`src/rtl/nano_pkg.sv`:
```
// Shared opcode values, FSM state encoding and default widths for the nano sequencer.
// Optional build macro NANO_SEQ_JNZ_EN only changes decode; these constants are identical in both builds.
package nano_pkg;

  localparam int ADDR_W_DEF = 4;
  localparam int OP_W_DEF   = 4;

  localparam int OP_NOP  = 0;
  localparam int OP_JMP  = 1;
  localparam int OP_JZ   = 2;
  localparam int OP_JNZ  = 3;
  // HALT is the all-ones opcode at whatever OP_W is in use; this is the OP_W_DEF value.
  localparam int OP_HALT = (1 << OP_W_DEF) - 1;

  typedef enum logic [1:0] {
    ST_FETCH  = 2'd0,
    ST_DECODE = 2'd1,
    ST_EXEC   = 2'd2,
    ST_HALTED = 2'd3
  } state_t;

endpackage

```
`src/rtl/nano_branch_resolve.sv`:
```
// Combinational decode of the held instruction into PC strobes and the next FSM state.
// With NANO_SEQ_JNZ_EN defined, opcode 3 is JNZ; otherwise it falls into the ALU class.
module nano_branch_resolve
  import nano_pkg::*;
#(
  parameter int ADDR_W = ADDR_W_DEF,
  parameter int OP_W   = OP_W_DEF
) (
  input  logic [OP_W-1:0]   op,
  input  logic [ADDR_W-1:0] operand,
  input  logic              zero_flag,
  output logic              count_enable,
  output logic              sload,
  output logic [ADDR_W-1:0] load_data,
  output state_t            next_state
);

  logic take;

  always_comb begin
    take         = 1'b0;
    count_enable = 1'b0;
    next_state   = ST_FETCH;
    if (op == {OP_W{1'b1}}) begin
      next_state = ST_HALTED;
    end else if (op == OP_W'(OP_NOP)) begin
      count_enable = 1'b1;
    end else if (op == OP_W'(OP_JMP)) begin
      take = 1'b1;
    end else if (op == OP_W'(OP_JZ)) begin
      take         = zero_flag;
      count_enable = ~zero_flag;
`ifdef NANO_SEQ_JNZ_EN
    end else if (op == OP_W'(OP_JNZ)) begin
      take         = ~zero_flag;
      count_enable = zero_flag;
`endif
    end else begin
      next_state = ST_EXEC;
    end
    sload     = take;
    load_data = take ? operand : '0;
  end

endmodule

```
`src/rtl/nano_sequencer.sv`:
```
// Fetch/decode/execute control FSM driving the program counter's load/count strobes.
// Build option NANO_SEQ_JNZ_EN (see nano_branch_resolve) enables the JNZ opcode.
module nano_sequencer
  import nano_pkg::*;
#(
  parameter int ADDR_W = ADDR_W_DEF,
  parameter int OP_W   = OP_W_DEF
) (
  input  logic                   clock,
  input  logic                   areset,
  input  logic                   run,
  input  logic [ADDR_W-1:0]      pc_value,
  output logic                   pc_count_enable,
  output logic                   pc_sload,
  output logic [ADDR_W-1:0]      pc_load_data,
  output logic [ADDR_W-1:0]      mem_addr,
  output logic                   mem_req,
  input  logic                   mem_ack,
  input  logic [OP_W+ADDR_W-1:0] mem_rdata,
  input  logic                   zero_flag,
  output logic                   exec_valid,
  output logic [OP_W-1:0]        exec_op,
  output logic [ADDR_W-1:0]      exec_operand,
  input  logic                   exec_ready,
  output logic                   halted
);

  localparam int IW = OP_W + ADDR_W;

  state_t            state;
  logic [IW-1:0]     ir;
  logic              br_count_enable;
  logic              br_sload;
  logic [ADDR_W-1:0] br_load_data;
  state_t            br_next;

  nano_branch_resolve #(
    .ADDR_W(ADDR_W),
    .OP_W  (OP_W)
  ) u_branch (
    .op          (ir[IW-1:ADDR_W]),
    .operand     (ir[ADDR_W-1:0]),
    .zero_flag   (zero_flag),
    .count_enable(br_count_enable),
    .sload       (br_sload),
    .load_data   (br_load_data),
    .next_state  (br_next)
  );

  always_ff @(posedge clock or negedge areset) begin
    if (!areset) begin
      state <= ST_FETCH;
      ir    <= '0;
    end else begin
      case (state)
        ST_FETCH: begin
          if (mem_req && mem_ack) begin
            ir    <= mem_rdata;
            state <= ST_DECODE;
          end
        end
        ST_DECODE: state <= br_next;
        ST_EXEC:   if (exec_ready) state <= ST_FETCH;
        default:   state <= ST_HALTED;
      endcase
    end
  end

  // Strobes decode straight from state so a reset assertion clears them without waiting for a clock.
  assign mem_addr        = pc_value;
  assign mem_req         = areset && run && (state == ST_FETCH);
  assign exec_valid      = (state == ST_EXEC);
  assign exec_op         = ir[IW-1:ADDR_W];
  assign exec_operand    = ir[ADDR_W-1:0];
  assign pc_sload        = (state == ST_DECODE) && br_sload;
  assign pc_load_data    = pc_sload ? br_load_data : '0;
  assign pc_count_enable = ((state == ST_DECODE) && br_count_enable) ||
                           ((state == ST_EXEC) && exec_ready);
  assign halted          = (state == ST_HALTED);

endmodule

```
`config.mk`:
```
export PLATFORM = ihp-sg13g2
export DESIGN_NAME = nano_sequencer
export DESIGN_NICKNAME = d
export VERILOG_FILES = /design/src/rtl/nano_pkg.sv /design/src/rtl/nano_branch_resolve.sv /design/src/rtl/nano_sequencer.sv
export SDC_FILE = /design/constraint.sdc
export NUM_CORES = 1
export LEC_CHECK = 0
export BUFFER_PORTS_ARGS = -buffer_cell sg13g2_buf_4
export CORE_AREA = 20 20 83 86
export DETAILED_ROUTE_END_ITERATION = 8
export DIE_AREA = 0 0 103 106
export HOLD_SLACK_MARGIN = 0.15
export PLACE_DENSITY_LB_ADDON = 0.2
export SETUP_SLACK_MARGIN = 0.2
export SYNTH_ARGS = -nofsm -noshare
export SYNTH_HDL_FRONTEND = slang
export SYNTH_SLANG_ARGS = --single-unit
export TNS_END_PERCENT = 5
```
`constraint.sdc`:
```
create_clock -name clock -period 0.9 [get_ports clock]
set_clock_uncertainty 0.05 [all_clocks]
set_input_delay 0.045 -clock clock [delete_from_list [all_inputs] [get_ports clock]]
set_output_delay 0.045 -clock clock [all_outputs]
set_load 0.01 [all_outputs]
```
==> implementation parameters <==
Parameter                              Value

Run status
  Status ... complete, but fails checks
  Violated checks ... setup timing

Die
  Die Outline Area ... 10900 µm²
  Die width ... approximately 100 µm
  Area of the core ... 3770 µm²
  Height of the die ... around 110 µm
  Well Taps ... 0
  Starting density of the core ... about a quarter
  Placement Rows ... 16
  Number of top-level pins ... 39

Min path
  Number of instances on the worst hold path ... 4
  Worst Hold Class ... input port to register
  Start point of the worst hold path ... mem_ack
  Hold-critical path endpoint ... state[0]

CTS
  Clk sinks ... 10
  CTS H-tree lvls ... 1
  TritonCTS clock tree ... done
  CTS clock-pin slew for the worst setup and hold paths ... roughly 0.060 ns
  Maximum clock path buffer count ... 2
  Total clock buffers created by CTS ... 3
  CTS root buffer ... buf_2
  Insertion delay to the later sink of the worst-skew pair ... approximately 0.16 ns

Final layout
  Post-layout util ... a little under half
  Seq. cell area ... approximately 500 µm²
  Number of antenna diodes ... 0
  Post-Layout Inst Area ... roughly 1800 µm²
  Fillcell total ... between 200 and 250
  # nets final ... between 100 and 150
  Ratio of cells with drive above 1 in the final layout ... roughly half
  Post-Layout Cell Count ... roughly 110
  Area growth from synthesis to layout ... 93.4%
  Combined area of the multi-input logic cells ... 425 µm²

Timing
  Unrepaired setup endpoints after global routing ... yes
  Fraction of the cycle the final worst path needs ... 106%
  Number of failing setup endpoints in the final timing report ... 6
  Worst path setup slack after routing ... -0.0548 ns
  Tightest slew margin relative to the limit ... between 90% and 100%
  Pins over their slew limit ... 0
  Number of hold violations in the final report ... 0
  Achievable frequency ... between 1000 and 1500 MHz
  Minimum clock period ... approximately 0.95 ns
  Max-fanout violation count ... 0
  Slew @ Worst Pin ... 0.174 ns

Logic synthesis
  Post-synth net total ... 70
  Total number of yosys warnings ... 1
  Proportion of synthesized chip area in sequential cells ... 52.6%
  Mapped Area ... between 900 and 1000 µm²
  Average footprint of a synthesized cell ... 17.9 µm²
  Cell variety after synth ... 17
  Synth Instances ... 52
  Post-synthesis register bit count ... 10

Placement
  Setup slack at placement ... 0.0430 ns
  Placement Cell Area ... 1390 µm²
  Number of buffers inserted by port buffering ... 30
  Total instance count after detailed placement ... 84
  Final RePlAce weighted congestion ... approximately 0.49
  Half-perimeter wire length after placement ... around 1900 µm

GRT
  Overall routing resource usage ... 3.54%
  Via count of the first global-routing pass ... 622
  Antenna violations before repair ... 0
  Global route total overflow ... 0
  Wire length of the first global-routing pass ... between 4000 and 5000 µm
  Largest net degree at the start of global routing ... 8

Setup path
  Startpoint of the worst-slack reg-to-reg timing path ... state[1]
  Length in cells of the worst reg-to-reg path ... 5
  Startpoint-to-endpoint class of the critical path ... register to output port
  Critical Path Source Type ... register
  CP arrival ... between 0.8 and 0.9 ns
  Register-to-register setup slack ... 0 ns
  Largest fanout on the critical path ... 5
  Nature of the critical path endpoint ... output port
  Reg2reg end ... ir[7]
  Worst EP required ... between 0.8 and 0.9 ns

Run
  Number of max-capacitance violations reported ... 0

Routing
  Drt drc ... 0
  Wire length after detailed routing ... around 2600 µm
  Post-DR wirelength/cell ... around 24 µm
  Router iterations before antenna repair ... 3
  Amount of wire on Metal4 after detailed routing ... ~10 µm
  Routed length on Metal3 ... 1140 µm
  Total via count after detailed routing ... ~520
  Vias/cell ... about 4.8
  Total routed wire length on the Metal2 layer ... 1490 µm
  Remaining antenna violation count ... 0
  Number of violations reported at the end of detailed-routing iteration 0 ... 18

Power
  IR Drop Worst-Case VDD ... 7.69 mV
  Total power ... ~0.0018 W
  Total leakage power ... around 140 nW
  Total power divided by cell area ... ~1000 nW/µm²
[sequential cells by signal, summed over array words and instances (netlist names)]
register / cells
ir: 8
state: 2
[where the power goes]
part | switching, W | internal (W)
clock network | 0.0000940 | 0.0000665
logic | 0.000268 | 0.000434
registers | 0.0000932 | 0.000822
[cells in the final DEF (no fill, tap or decap), drive strengths merged]
cell and count:
inv 5, nor2b 3, nand4 1, o21ai 2
a21o 1, nand2 4, nor2 2, and4 1
dfrbpq 10, and3 1, a21oi 3, buf 47
nor3 5, mux2 8, dlygate4sd3 14, and2 1
[layer usage]
layer / vias up / global-route usage (%) / share of wire, %
Metal5: - / 0 / 0
Metal4: 0 / 0 / 0.38
Metal3: 4 / 5.07 / 43
Metal2: 221 / 9.84 / 57
Metal1: 293 / - / -
[repair_timing]
item | CTS | global route
pin swaps | 3 | 4
hold endpoints to repair | 18 | 0
setup buffers | 4 | 3
setup endpoints to repair | 18 | 22
hold buffers | 14 | 0
resized for setup | 13 | 5
[worst max-delay path by stage]
stage | start | end | slack, ns
detailed placement | state[1] | ir[7] | 0.04
CTS | ir[7] | pc_load_data[0] | -0.05
global placement | state[1] | pc_load_data[3] | 0.05
global route | state[1] | pc_load_data[1] | -0.13
finish | state[1] | pc_load_data[1] | -0.05
floorplan | state[1] | ir[5] | 0.15
[cell usage after synthesis, drive strengths merged]
cell type	n	share of area, %
dfrbpq	10	53
mux2	8	16
buf	5	4.7
inv	5	2.9
nor3	5	4.9
nand2	4	3.1
a21oi	3	2.9
nor2b	3	2.9
nor2	2	1.9
o21ai	2	1.9
a21o	1	1.4
and2	1	0.97
and3	1	1.4
and4	1	1.6
nand4	1	1.2
[logic make-up after synthesis]
group | synth area share, %
AND/OR/NAND/NOR | 17.9
flip-flops | 52.6
buffers and inverters | 7.60
multiplexers | 15.6
AO/OA/AOI/OAI | 6.24
[stage by stage]
| step | hold WS [ns] | setup TNS [ns] |
|---|---|---|
| 6_report | 0.139 | -0.278 |
| 2_1_floorplan | 0.0920 | 0 |
| 5_1_grt | 0.158 | -1.12 |
| 3_5_place_dp | 0.0400 | 0 |
| 3_3_place_gp | 0.0400 | 0 |
| 4_1_cts | 0.145 | -0.236 |
[layout make-up]
type | count | share of cell area, %
multi-input cells | 32 | 23.6
inverters | 5 | 1.51
repair buffers | 58 | 45.8
clock buffers | 3 | 1.51
flip-flops and latches | 10 | 27.6
[worst max-delay path, cell delays in order (launching register included)]
cell	delay (ns)
dfrbpq_2	0.21
nor3_2	0.11
nand2_2	0.08
buf_4	0.10
nor3_2	0.09
buf_4	0.11
(Power assumes the default switching activity.)
